## src/rtl/ifid_queue_pkg.sv

```systemverilog
// Shared definitions for the IF/ID instruction queue.
//   INSTR_W   : width of an instruction word
//   ADDR_W    : width of the NPC field carried alongside each instruction
//   NOP_WORD  : instruction handed to decode when the queue holds nothing
//   DEPTH_DEF : default number of queue entries
//   cnt_w()   : occupancy counter width for a given depth (must hold 0..depth)
package ifid_queue_pkg;

  localparam int INSTR_W   = 32;
  localparam int ADDR_W    = 32;
  localparam int DEPTH_DEF = 4;
  localparam logic [INSTR_W-1:0] NOP_WORD = 32'h0000_0000;

  // Default counter width; modules with a non-default depth use cnt_w().
  localparam int CNT_W = $clog2(DEPTH_DEF) + 1;

  function automatic int cnt_w(input int depth);
    return $clog2(depth) + 1;
  endfunction

endpackage

```

## src/rtl/ifid_queue_mem.sv

```systemverilog
// DEPTH x W register array for the IF/ID queue.
// One synchronous write port, one asynchronous read port. Contents are not
// reset; the control logic never presents an unwritten entry as valid.
//   clk   : rising-edge clock
//   we    : write enable
//   waddr : write index
//   wdata : write data
//   raddr : read index
//   rdata : combinational read data
module ifid_queue_mem #(
  parameter int DEPTH = 4,
  parameter int W     = 64,
  localparam int PTR_W = $clog2(DEPTH)
) (
  input  logic             clk,
  input  logic             we,
  input  logic [PTR_W-1:0] waddr,
  input  logic [W-1:0]     wdata,
  input  logic [PTR_W-1:0] raddr,
  output logic [W-1:0]     rdata
);

  logic [W-1:0] mem [DEPTH];

  always_ff @(posedge clk) begin
    if (we) mem[waddr] <= wdata;
  end

  assign rdata = mem[raddr];

endmodule

```

## src/rtl/ifid_queue.sv

```systemverilog
// DEPTH-entry instruction queue between IF and decode.
// Handshake: IF offers {Instruction_F, NPC_F} with push_valid; the entry is
// taken on the rising edge when push_valid & push_ready & ~kill. Decode takes
// the head on the rising edge when pop & ~empty & ~kill; pop on an empty queue
// is ignored. push_ready is combinational and may depend on pop, so a full
// queue still accepts a push in a cycle where decode pops.
// kill empties the queue on the next edge and discards any same-cycle push/pop.
// Ports:
//   clk, reset (async, active low)
//   push_valid/push_ready, Instruction_F, NPC_F : fetch side
//   pop, kill                                   : decode / hazard side
//   Instruction_D, NPC_D, valid_D               : head entry (NOP/0 when empty)
//   count, full, empty                          : occupancy status
module ifid_queue
  import ifid_queue_pkg::*;
#(
  parameter int DEPTH = DEPTH_DEF,
  localparam int PTR_W = $clog2(DEPTH),
  localparam int CW    = cnt_w(DEPTH)
) (
  input  logic               clk,
  input  logic               reset,
  input  logic               push_valid,
  output logic               push_ready,
  input  logic [INSTR_W-1:0] Instruction_F,
  input  logic [ADDR_W-1:0]  NPC_F,
  input  logic               pop,
  input  logic               kill,
  output logic [INSTR_W-1:0] Instruction_D,
  output logic [ADDR_W-1:0]  NPC_D,
  output logic               valid_D,
  output logic [CW-1:0]      count,
  output logic               full,
  output logic               empty
);

  localparam int W = INSTR_W + ADDR_W;

  logic [PTR_W-1:0] wr_ptr, rd_ptr;
  logic [CW-1:0]    cnt_q;
  logic             push_en, pop_en;
  logic [W-1:0]     rdata;

  assign full  = (cnt_q == CW'(DEPTH));
  assign empty = (cnt_q == '0);
  assign count = cnt_q;

  assign push_ready = ~full | (pop & ~kill);
  assign pop_en     = pop & ~empty & ~kill;
  assign push_en    = push_valid & push_ready & ~kill;

  // Pointers wrap naturally because DEPTH is a power of two.
  always_ff @(posedge clk or negedge reset) begin
    if (!reset) begin
      wr_ptr <= '0;
      rd_ptr <= '0;
      cnt_q  <= '0;
    end else if (kill) begin
      wr_ptr <= '0;
      rd_ptr <= '0;
      cnt_q  <= '0;
    end else begin
      if (push_en) wr_ptr <= wr_ptr + PTR_W'(1);
      if (pop_en)  rd_ptr <= rd_ptr + PTR_W'(1);
      if (push_en && !pop_en)      cnt_q <= cnt_q + CW'(1);
      else if (pop_en && !push_en) cnt_q <= cnt_q - CW'(1);
    end
  end

  ifid_queue_mem #(
    .DEPTH (DEPTH),
    .W     (W)
  ) u_mem (
    .clk   (clk),
    .we    (push_en),
    .waddr (wr_ptr),
    .wdata ({Instruction_F, NPC_F}),
    .raddr (rd_ptr),
    .rdata (rdata)
  );

  assign valid_D       = ~empty;
  assign Instruction_D = empty ? NOP_WORD : rdata[W-1:ADDR_W];
  assign NPC_D         = empty ? '0 : rdata[ADDR_W-1:0];

  // Occupancy must stay within 0..DEPTH; an underflow would wrap to a large value.
  a_no_overflow: assert property (@(posedge clk) disable iff (!reset)
    cnt_q <= CW'(DEPTH));

endmodule

```

## config.mk

```make
export PLATFORM = ihp-sg13g2
export DESIGN_NAME = ifid_queue
export DESIGN_NICKNAME = d
export VERILOG_FILES = /design/src/rtl/ifid_queue_pkg.sv /design/src/rtl/ifid_queue_mem.sv /design/src/rtl/ifid_queue.sv
export SDC_FILE = /design/constraint.sdc
export NUM_CORES = 1
export LEC_CHECK = 0
export ABC_AREA = 1
export BUFFER_PORTS_ARGS = -buffer_cell sg13g2_buf_2
export CAP_MARGIN = 20
export CORE_MARGIN = 20
export CORE_UTILIZATION = 28
export DETAILED_ROUTE_END_ITERATION = 10
export GPL_TIMING_DRIVEN = 0
export SKIP_LAST_GASP = 1
export SYNTH_ARGS = -nofsm -noshare
export SYNTH_HDL_FRONTEND = slang
export SYNTH_HIERARCHICAL = 1
export SYNTH_SLANG_ARGS = --single-unit
export TNS_END_PERCENT = 50
```

## constraint.sdc

```tcl
create_clock -name clk -period 2.6 [get_ports clk]
set_input_delay 0.52 -clock clk [delete_from_list [all_inputs] [get_ports clk]]
set_output_delay 0.52 -clock clk [all_outputs]
set_load 0.1 [all_outputs]
```

==> results of run 1 <==
==> state kept, by name, indices dropped and copies added, names as in the netlist <==
signal / count
count: 3
rd_ptr: 2
u_mem/mem: 256
wr_ptr: 2
==> worst min path at each step <==
stage | startpoint | end | slack, ns
after CTS | u_mem/mem[0][21] | u_mem/mem[0][21] | 0.29
final | u_mem/mem[0][21] | u_mem/mem[0][21] | 0.28
after detailed placement | u_mem/mem[0][21] | u_mem/mem[0][21] | 0.28
after global placement | u_mem/mem[0][15] | u_mem/mem[0][15] | 0.27
after global routing | u_mem/mem[0][32] | u_mem/mem[0][32] | 0.30
after floorplan | u_mem/mem[0][0] | u_mem/mem[0][0] | 0.26
==> final cells by class <==
| cell class | count | area (um^2) | area share |
|---|---|---|---|
| Tie cell | 256 | 1860 | 0.0560 |
| Sequential cell | 263 | 12900 | 0.389 |
| Multi-Input combinational cell | 1460 | 11300 | 0.341 |
| Clock inverter | 1 | 5.44 | 0.000164 |
| Inverter | 14 | 134 | 0.00405 |
| Clock buffer | 49 | 2220 | 0.0670 |
| Timing Repair Buffer | 258 | 2200 | 0.0663 |
| Buffer | 122 | 2560 | 0.0771 |
==> power breakdown <==
group,internal (uW),total [uW],switching (uW)
registers,7630,8120,498
logic,2220,6460,4240
clock network,2740,4070,1330
total,12600,18700,6070
==> repair_timing <==
action	4_1_cts	5_1_grt
cloned	0	0
endpoints found under the setup margin	52	75
resized for setup	7	14
==> stage by stage <==
stage / TNS (ns) / instance area [um^2]
global route: 0 / 33200
finish: 0 / 33200
CTS: 0 / 33100
floorplan: 0 / 28700
global placement: 0 / 30000
detailed placement: -13.24 / 30900
==> per-layer routing <==
layer	vias up	track usage	part of all wire
Metal1	6768	-	-
Metal3	166	0.126	0.48
Metal5	-	0	0.00026
Metal2	5504	0.158	0.50
Metal4	2	0	0.017
==> cell families (layout without fill, tap and decap cells) <==
family | count (synthesis) | in the layout
AO/OA/AOI/OAI | 7 | 7
buffers and inverters | 136 | 444
AND/OR/NAND/NOR | 1453 | 1453
flip-flops | 263 | 263
other | 1 | 256
==> tightest hold or removal path, cell delays in order, from the launching register on <==
cell	delay, ns
dfrbpq_1	0.17
nand2_1	0.04
nand2_1	0.04
==> placed cells by master (no fill, tap or decap) <==
cell type	synthesis	routed
inv_2	1	1
nor2b_1	193	193
buf_4	27	37
nor3_2	1	1
buf_8	53	53
o21ai_1	3	3
nor2_1	68	68
nand2_2	9	9
a21o_1	1	1
tiehi	1	256
a21oi_1	1	1
nor2_2	5	5
and2_1	1	1
buf_1	6	114
buf_16	15	64
nand2_1	1034	1034
inv_1	8	9
a21oi_2	2	2
nor3_1	3	3
nand3_1	138	138
inv_4	1	1
buf_2	21	161
inv_8	4	4
dfrbpq_1	263	263
nor2b_2	1	1
==> impl_metrics.tcl, run 1 <==
set metrics [dict create \
    fmax_mhz 416 \
    dp_slack_ns -0.253 \
    status "complete, no violations" \
    yosys-top-cells-count "nand2_1, dfrbpq_1, nor2b_1" \
    antenna_cells 0 \
    vias 12440 \
    required_ns 2.08 \
    synth_top_cells_by_area "dfrbpq_1, nand2_1, nor2b_1" \
    hp-class "reg2reg" \
    synth_comb_area_leader "simple AND/OR/NAND/NOR gates" \
    via_per_inst 5.13 \
    drtIter0Drc 442 \
    areaGrowthSynthToFinish_pct 23.4 \
    drv_slew 0 \
    synth_cell_types 25 \
    critPathMaxStageDelay_ns 0.22 \
    wl_metal3_mm 31.9 \
    drv_fanout 0 \
    gp_congestion 0.516 \
    postCtsSetupBuffers 0 \
    fin_ws_ns 0.195 \
    instances_no_fill 2423 \
    synth-simple-area-share 0.417 \
    tapCellCount 0 \
    relSlewSlack 0.796 \
    final_hold_viol_count 0 \
    ys_warn_count 4 \
    synth_flop_cell "dfrbpq_1" \
    n_fill_cell 6264 \
    pin_count 140 \
    synth_top_area_share 0.479 \
    total_power_uw 18700 \
    drt_first_pass_iters 5 \
    critical_path.startpoint_type "flip-flop" \
    cts.sinks 263 \
    period_needed_ns 2.41 \
    synth_area_per_cell_um2 14.5 \
    chipHeight_um 350 \
    cp_common_cell "buf_4" \
    crit_slowest_cell "buf_1" \
    worst-path-buf-inv 7 \
    grt_use_total 0.0703 \
    crit_arrival_ns 1.89 \
    htreeDepth 3 \
    netlist_area_um2 26900 \
    initial_core_util 0.284 \
    wl_mm 65.9 \
    path_cells "buf_4 -> inv_2 -> buf_8 -> buf_4 -> buf_8 -> buf_1 -> nand2_1 -> nor2b_1 -> nor2_1 -> nor2b_1 -> buf_4" \
    tightest_slew_ns 0.512 \
    dieArea_um2 122000 \
    clk_pin_slew_ns 0.03 \
    rows 81 \
    wl_metal2_mm 32.9 \
    antenna_found_initial 0 \
    crit_path_end "Instruction_D[10]" \
    holdPathStages 2 \
    crit_type "reg2out" \
    tritoncts "done" \
    wire_per_inst_um 27.2 \
    drive_above_1_share 0.140 \
    r2r_end "u_mem/mem[0][48]" \
    crit_family "buffers and inverters" \
    core-area_um2 94800 \
    cp.depth 11 \
    dp_hpwl_mm 51.5 \
    yosys_register_bits 263 \
    muxShareOfSynthArea 0 \
    dp_cells 2373 \
    setup_violations 0 \
    ys_seq_area_frac 0.479 \
    power.leakage_uw 4.03 \
    finClkSkew_ns 0.00373 \
    synth_area_leader_cell "dfrbpq_1" \
    fin_util 0.350 \
    worstSkewPairLatency_ns 0.27 \
    hold_buffers 0 \
    syn_inst 1860 \
    grt_pass1_wl_mm 96.8 \
    critPathMaxFanout 8 \
    reg2reg_slack_ns 0.49 \
    r2r_cells 13 \
    ir_worst_vdd_mv 23.9 \
    fin_nets 2486 \
    rsz0062_at_grt "no" \
    synth_most_common_cell "nand2_1" \
    cts-root-buf "buf_16" \
    portBuffers 139 \
    ant_nets 0 \
    die_x_um 350 \
    grt_max_degree 9 \
    fin_crit_sh 0.925 \
    wl_metal4_mm 1.11 \
    crit_path_end_kind "output port" \
    rr_startpoint "count[0]" \
    synth_xor_area_frac 0 \
    first_global_vias 13077 \
    overflow 0 \
    cts_buffers 42 \
    drc 0 \
    maxCapViolations 0 \
    cts_buffer_depth 3 \
    powerDensity_nw_per_um2 563 \
    fin_hold_ws_ns 0.283 \
    startpoint "rd_ptr[0]" \
    synth_compound_area_frac 0.00290 \
]
(Power assumes the default switching activity.)
==> run 2, diff against run 1 <==
BUFFER_PORTS_ARGS = not set   (was -buffer_cell sg13g2_buf_2)
DONT_BUFFER_PORTS = 1   (was not set)
RECOVER_POWER = 50   (was not set)
==> run 2 against run 1 <==
Power up 1.1%. Hold slack better by 0.0015 ns. Sequential share of layout area decreased by 1.1 points. Cell count fell by 4.7%. Critical path depth grew 1. Count of clock-buffer cells in the layout stayed put. Register-to-register slack lost 0.43 ns. Cell area up 2.9%. Sequential power rose by 1%. Die area unchanged. Via count is 0.71% lower. Combinational power grew 1%.
==> impl_metrics.tcl, run 2 (same netlist as run 1, synthesis figures left out) <==
set metrics [dict create \
    worstSkewPairLatency_ns 0.28 \
    status "complete, no violations" \
    final_cell_mix "nand2_1, dfrbpq_1, tiehi, nand3_1, nor2b_1" \
    clk_pin_slew_ns 0.03 \
    core-area_um2 94800 \
    setup_violations 0 \
    dieArea_um2 122000 \
    fin_ws_ns 0.0583 \
    grt_use_total 0.0724 \
    maxCapViolations 0 \
    drc 0 \
    cts.sinks 263 \
    fmax_mhz 393 \
    rr_startpoint "count[2]" \
    drv_fanout 0 \
    hp-class "reg2reg" \
    drtIter0Drc 529 \
    relSlewSlack 0.662 \
    critical_path.startpoint_type "flip-flop" \
    tightest_slew_ns 0.846 \
    final_hold_viol_count 0 \
    die_x_um 350 \
    drive_above_1_share 0.180 \
    portBuffers 0 \
    rows 81 \
    via_per_inst 5.35 \
    crit_path_end "u_mem/mem[2][27]" \
    wl_mm 69.0 \
    areaGrowthSynthToFinish_pct 26.9 \
    fin_crit_sh 0.978 \
    grt_max_degree 9 \
    drt_first_pass_iters 4 \
    top_register "u_mem/mem" \
    drv_slew 0 \
    crit_type "reg2reg" \
    tapCellCount 0 \
    crit_arrival_ns 2.70 \
    total_power_uw 18900 \
    rsz0062_at_grt "yes" \
    hold_buffers 0 \
    first_global_vias 12520 \
    fin_setup_tns_ns 0 \
    vias 12352 \
    period_needed_ns 2.54 \
    fin_util 0.360 \
    power.leakage_uw 4.03 \
    ir_worst_vdd_mv 12.7 \
    fin_nets 2372 \
    r2r_end "u_mem/mem[2][27]" \
    dp_hpwl_mm 52.9 \
    critPathMaxFanout 8 \
    tritoncts "done" \
    wl_metal4_mm 1.24 \
    antenna_cells 0 \
    crit_path_end_kind "flip-flop" \
    finalInstanceArea_um2 34100 \
    required_ns 2.76 \
    cts_buffers 42 \
    largest_register_ffs 256 \
    wl_metal3_mm 31.7 \
    powerDensity_nw_per_um2 553 \
    reg2reg_slack_ns 0.06 \
    holdPathStages 2 \
    chipHeight_um 350 \
    dp_slack_ns -0.919 \
    finClkSkew_ns 0.00798 \
    wire_per_inst_um 29.9 \
    dpl_cell_area_um2 29600 \
    grt_pass1_wl_mm 98.8 \
    pin_count 140 \
    antenna_found_initial 0 \
    ant_nets 0 \
    startpoint "count[2]" \
    cts-root-buf "buf_16" \
    layout_commonest_cell "nand2_1" \
    initial_core_util 0.284 \
    wl_metal2_mm 36.0 \
    gp_congestion 0.521 \
    htreeDepth 3 \
    overflow 0 \
    r2r_cells 12 \
    cts_buffer_depth 3 \
]
==> run 2: layout make-up <==
| type | instances | area (um^2) |
|---|---|---|
| buffer | 119 | 2750 |
| clock buffer | 49 | 2220 |
| clock inverter | 1 | 5.44 |
| fill | 6056 | 60700 |
| inverter | 14 | 140 |
| multi-input combinational | 1460 | 11800 |
| sequential | 263 | 12900 |
| tie | 256 | 1860 |
| timing repair buffer | 147 | 2440 |
==> run 2: what timing repair did <==
action / CTS / global route
resized for setup: 178 / 201
pin swaps: 4 / 47
setup buffers: 4 / 24
setup endpoints to repair: 318 / 265
==> run 2: power by group <==
| part | internal, uW | switching, uW | total [uW] |
|---|---|---|---|
| logic | 2280 | 4260 | 6540 |
| registers | 7630 | 597 | 8230 |
| clock network | 2740 | 1350 | 4100 |
==> run 2: per-layer routing <==
| layer | track usage | part of all wire | vias to the layer above |
|---|---|---|---|
| Metal4 | 0 | 0.018 | 2 |
| Metal3 | 0.124 | 0.46 | 195 |
| Metal5 | 0 | 0.00039 | - |
| Metal1 | - | - | 6542 |
| Metal2 | 0.170 | 0.52 | 5613 |
==> run 2: worst min-delay path by stage <==
stage | startpoint | to | slack, ns
after floorplan | u_mem/mem[0][0] | u_mem/mem[0][0] | 0.26
after global placement | u_mem/mem[0][34] | u_mem/mem[0][34] | 0.27
after detailed placement | u_mem/mem[0][42] | u_mem/mem[0][42] | 0.28
after CTS | kill | wr_ptr[1] | 0.27
after global routing | kill | wr_ptr[1] | 0.27
final | u_mem/mem[0][56] | u_mem/mem[0][56] | 0.28
==> run 2: critical path, stage by stage (launching register included) <==
cell,delay (ns)
dfrbpq_2,0.36
inv_8,0.05
nor3_2,0.58
nand2_2,0.58
nand2_2,0.11
nor2_2,0.13
nand3_1,0.07
buf_4,0.12
buf_16,0.09
buf_4,0.09
buf_4,0.12
nand2_1,0.06
nand2_1,0.04
==> run 2: through the flow <==
stage	hold WS (ns)	std cells
5_1_grt	0.266	2309
6_report	0.284	2309
3_5_place_dp	0.278	2234
4_1_cts	0.266	2288
2_1_floorplan	0.265	2115
3_3_place_gp	0.275	2115
==> run 3, diff against run 2 <==
CAP_MARGIN = not set   (was 20)
SYNTH_HIERARCHICAL = not set   (was 1)
==> run 3 against run 2 <==
Synthesized cell count down 22%. Critical path depth is 2 higher. Clock skew down 0.0025 ns. Fmax is 0.50% higher. Synthesized area is 10% lower. Register-to-register slack hardly changed. Cell area is 13% lower. Global-route usage is 0.17 points lower. Sequential share of layout area increased by 5.9 points. Power increased by 2.5%. First-iteration DRC count fell by 13%. Via count fell by 14%.
==> impl_metrics.tcl, run 3 <==
set metrics [dict create \
    fin_ws_ns 0.0708 \
    crit_arrival_ns 2.65 \
    cts-root-buf "buf_16" \
    grt_max_degree 9 \
    synth_top_cells_by_area "dfrbpq_1, o21ai_1, nand2_1" \
    drive_above_1_share 0.143 \
    initial_core_util 0.283 \
    ys_seq_area_frac 0.532 \
    finalInstanceArea_um2 29500 \
    drc 0 \
    clk_pin_slew_ns 0.03 \
    ys_warn_count 1 \
    gp_congestion 0.517 \
    yosys_register_bits 263 \
    crit_path_end_kind "flip-flop" \
    power.leakage_uw 3.68 \
    dp_cells 1811 \
    n_fill_cell 5547 \
    drv_slew 0 \
    synth_top_area_share 0.532 \
    wl_mm 60.7 \
    synth_most_common_cell "o21ai_1" \
    drt_first_pass_iters 5 \
    critPathMaxFanout 8 \
    dpl_cell_area_um2 26800 \
    tapCellCount 0 \
    grt_pass1_wl_mm 88.7 \
    fin_setup_tns_ns 0 \
    core-area_um2 85500 \
    instances_no_fill 1862 \
    chipHeight_um 334 \
    worstSkewPairLatency_ns 0.27 \
    period_needed_ns 2.53 \
    startpoint "count[0]" \
    powerDensity_nw_per_um2 655 \
    synth_area_per_cell_um2 16.7 \
    yosys-top-cells-count "o21ai_1, dfrbpq_1, nand2_1" \
    areaGrowthSynthToFinish_pct 22.0 \
    fin_nets 1925 \
    dp_slack_ns -0.712 \
    largest_register_ffs 256 \
    syn_inst 1451 \
    synth_flop_cell "dfrbpq_1" \
    final_hold_viol_count 0 \
    relSlewSlack 0.734 \
    grt_use_total 0.0707 \
    fin_crit_sh 0.973 \
    antenna_found_initial 0 \
    antenna_cells 0 \
    ant_nets 0 \
    top_register "u_mem.mem" \
    overflow 0 \
    cts.sinks 263 \
    cts_buffers 42 \
    tightest_slew_ns 0.667 \
    dieArea_um2 112000 \
    portBuffers 0 \
    setup_violations 0 \
    pin_count 140 \
    finClkSkew_ns 0.00543 \
    maxCapViolations 0 \
    rows 77 \
    r2r_cells 14 \
    holdPathStages 2 \
    vias 10627 \
    critical_path.startpoint_type "flip-flop" \
    holdCritStartpoint "u_mem.mem[1][59]" \
    dp_hpwl_mm 47.9 \
    via_per_inst 5.71 \
    layout_commonest_cell "o21ai_1" \
    first_global_vias 11265 \
    synth_cell_types 23 \
    rr_startpoint "count[0]" \
    cts_buffer_depth 3 \
    final_cell_mix "o21ai_1, dfrbpq_1, tiehi, nand2_1, inv_1" \
    synth_area_leader_cell "dfrbpq_1" \
    fmax_mhz 395 \
    tritoncts "done" \
    rsz0062_at_grt "yes" \
    htreeDepth 3 \
    crit_type "reg2reg" \
    required_ns 2.72 \
    ir_worst_vdd_mv 15.7 \
    wire_per_inst_um 32.6 \
    die_x_um 334 \
    drv_fanout 0 \
    status "complete, no violations" \
    netlist_area_um2 24200 \
    hold_buffers 0 \
    hp-class "reg2reg" \
    drtIter0Drc 462 \
]
## run 3: changes by cell type in the layout (fill, tap and decap cells not counted), moves of 68 or more
cell / delta
inv_1: +132
nand3_1: -70
o21ai_1: +321
nand2_1: -744
nand2b_1: +128
a21oi_1: +68
nor2b_1: -129
## run 3: routing by layer
layer	routed length [um]	vias to the layer above	GRT usage
Metal1	-	5504	-
Metal2	30200	4951	0.162
Metal3	29300	168	0.124
Metal4	1170	4	0
Metal5	6	-	0
## run 3: logic make-up (layout without fill, tap and decap cells)
kind of cell    after synthesis  count (layout)  share of synthesized area
xor+xnor                      1               1                   0.000600
other cells                   1             256                   0.000300
flops                       263             263                      0.532
buf+inv                     249             405                      0.127
compound gates              459             459                      0.173
simple gates                478             478                      0.168
## run 3: worst paths after layout
path / end / slack [ns]
max: u_mem.mem[0][10] / 0.07
min: u_mem.mem[1][59] / 0.28
max reg2reg: u_mem.mem[0][10] / 0.07
min reg2reg: u_mem.mem[1][59] / 0.28
max in group asynchronous: rd_ptr[1] / 2.23
min in group asynchronous: rd_ptr[0] / 0.35
## run 3: area by class of cell
type | instances | area (um^2) | area share
Sequential cell | 263 | 12900 | 0.437
Multi-Input combinational cell | 938 | 8590 | 0.291
Buffer | 107 | 2320 | 0.0784
Clock buffer | 49 | 2220 | 0.0753
Tie cell | 256 | 1860 | 0.0630
Timing Repair Buffer | 107 | 858 | 0.0291
Inverter | 141 | 771 | 0.0261
Clock inverter | 1 | 5.44 | 0.000184
## run 3: repair_timing
item,in CTS,in global routing
gates resized for setup,97,8
setup buffers,1,1
pin swaps,9,4
endpoints found under the setup margin,183,60
## run 3: per-stage QoR
stage	utilization	total power (uW)	hold WS (ns)
after global placement	0.305	14500	0.274
after global routing	0.345	20100	0.296
final	0.345	19300	0.282
after detailed placement	0.314	14900	0.277
after CTS	0.345	19400	0.285
after floorplan	-	13400	0.264
## run 3: critical path, stage by stage, from the launching register on
cell,delay [ns]
dfrbpq_2,0.32
nor2_2,0.13
buf_1,0.10
nand2_2,0.06
nor2_2,0.08
inv_2,0.17
nand2_2,0.15
nor3_2,0.07
nand2_2,0.07
buf_16,0.09
buf_1,0.51
buf_8,0.22
buf_1,0.22
nand2_1,0.12
o21ai_1,0.07
## run 3: power by group
| part | internal (uW) | total [uW] | switching (uW) |
|---|---|---|---|
| clock network | 2740 | 4070 | 1320 |
| logic | 1670 | 7020 | 5340 |
| registers | 7640 | 8250 | 614 |
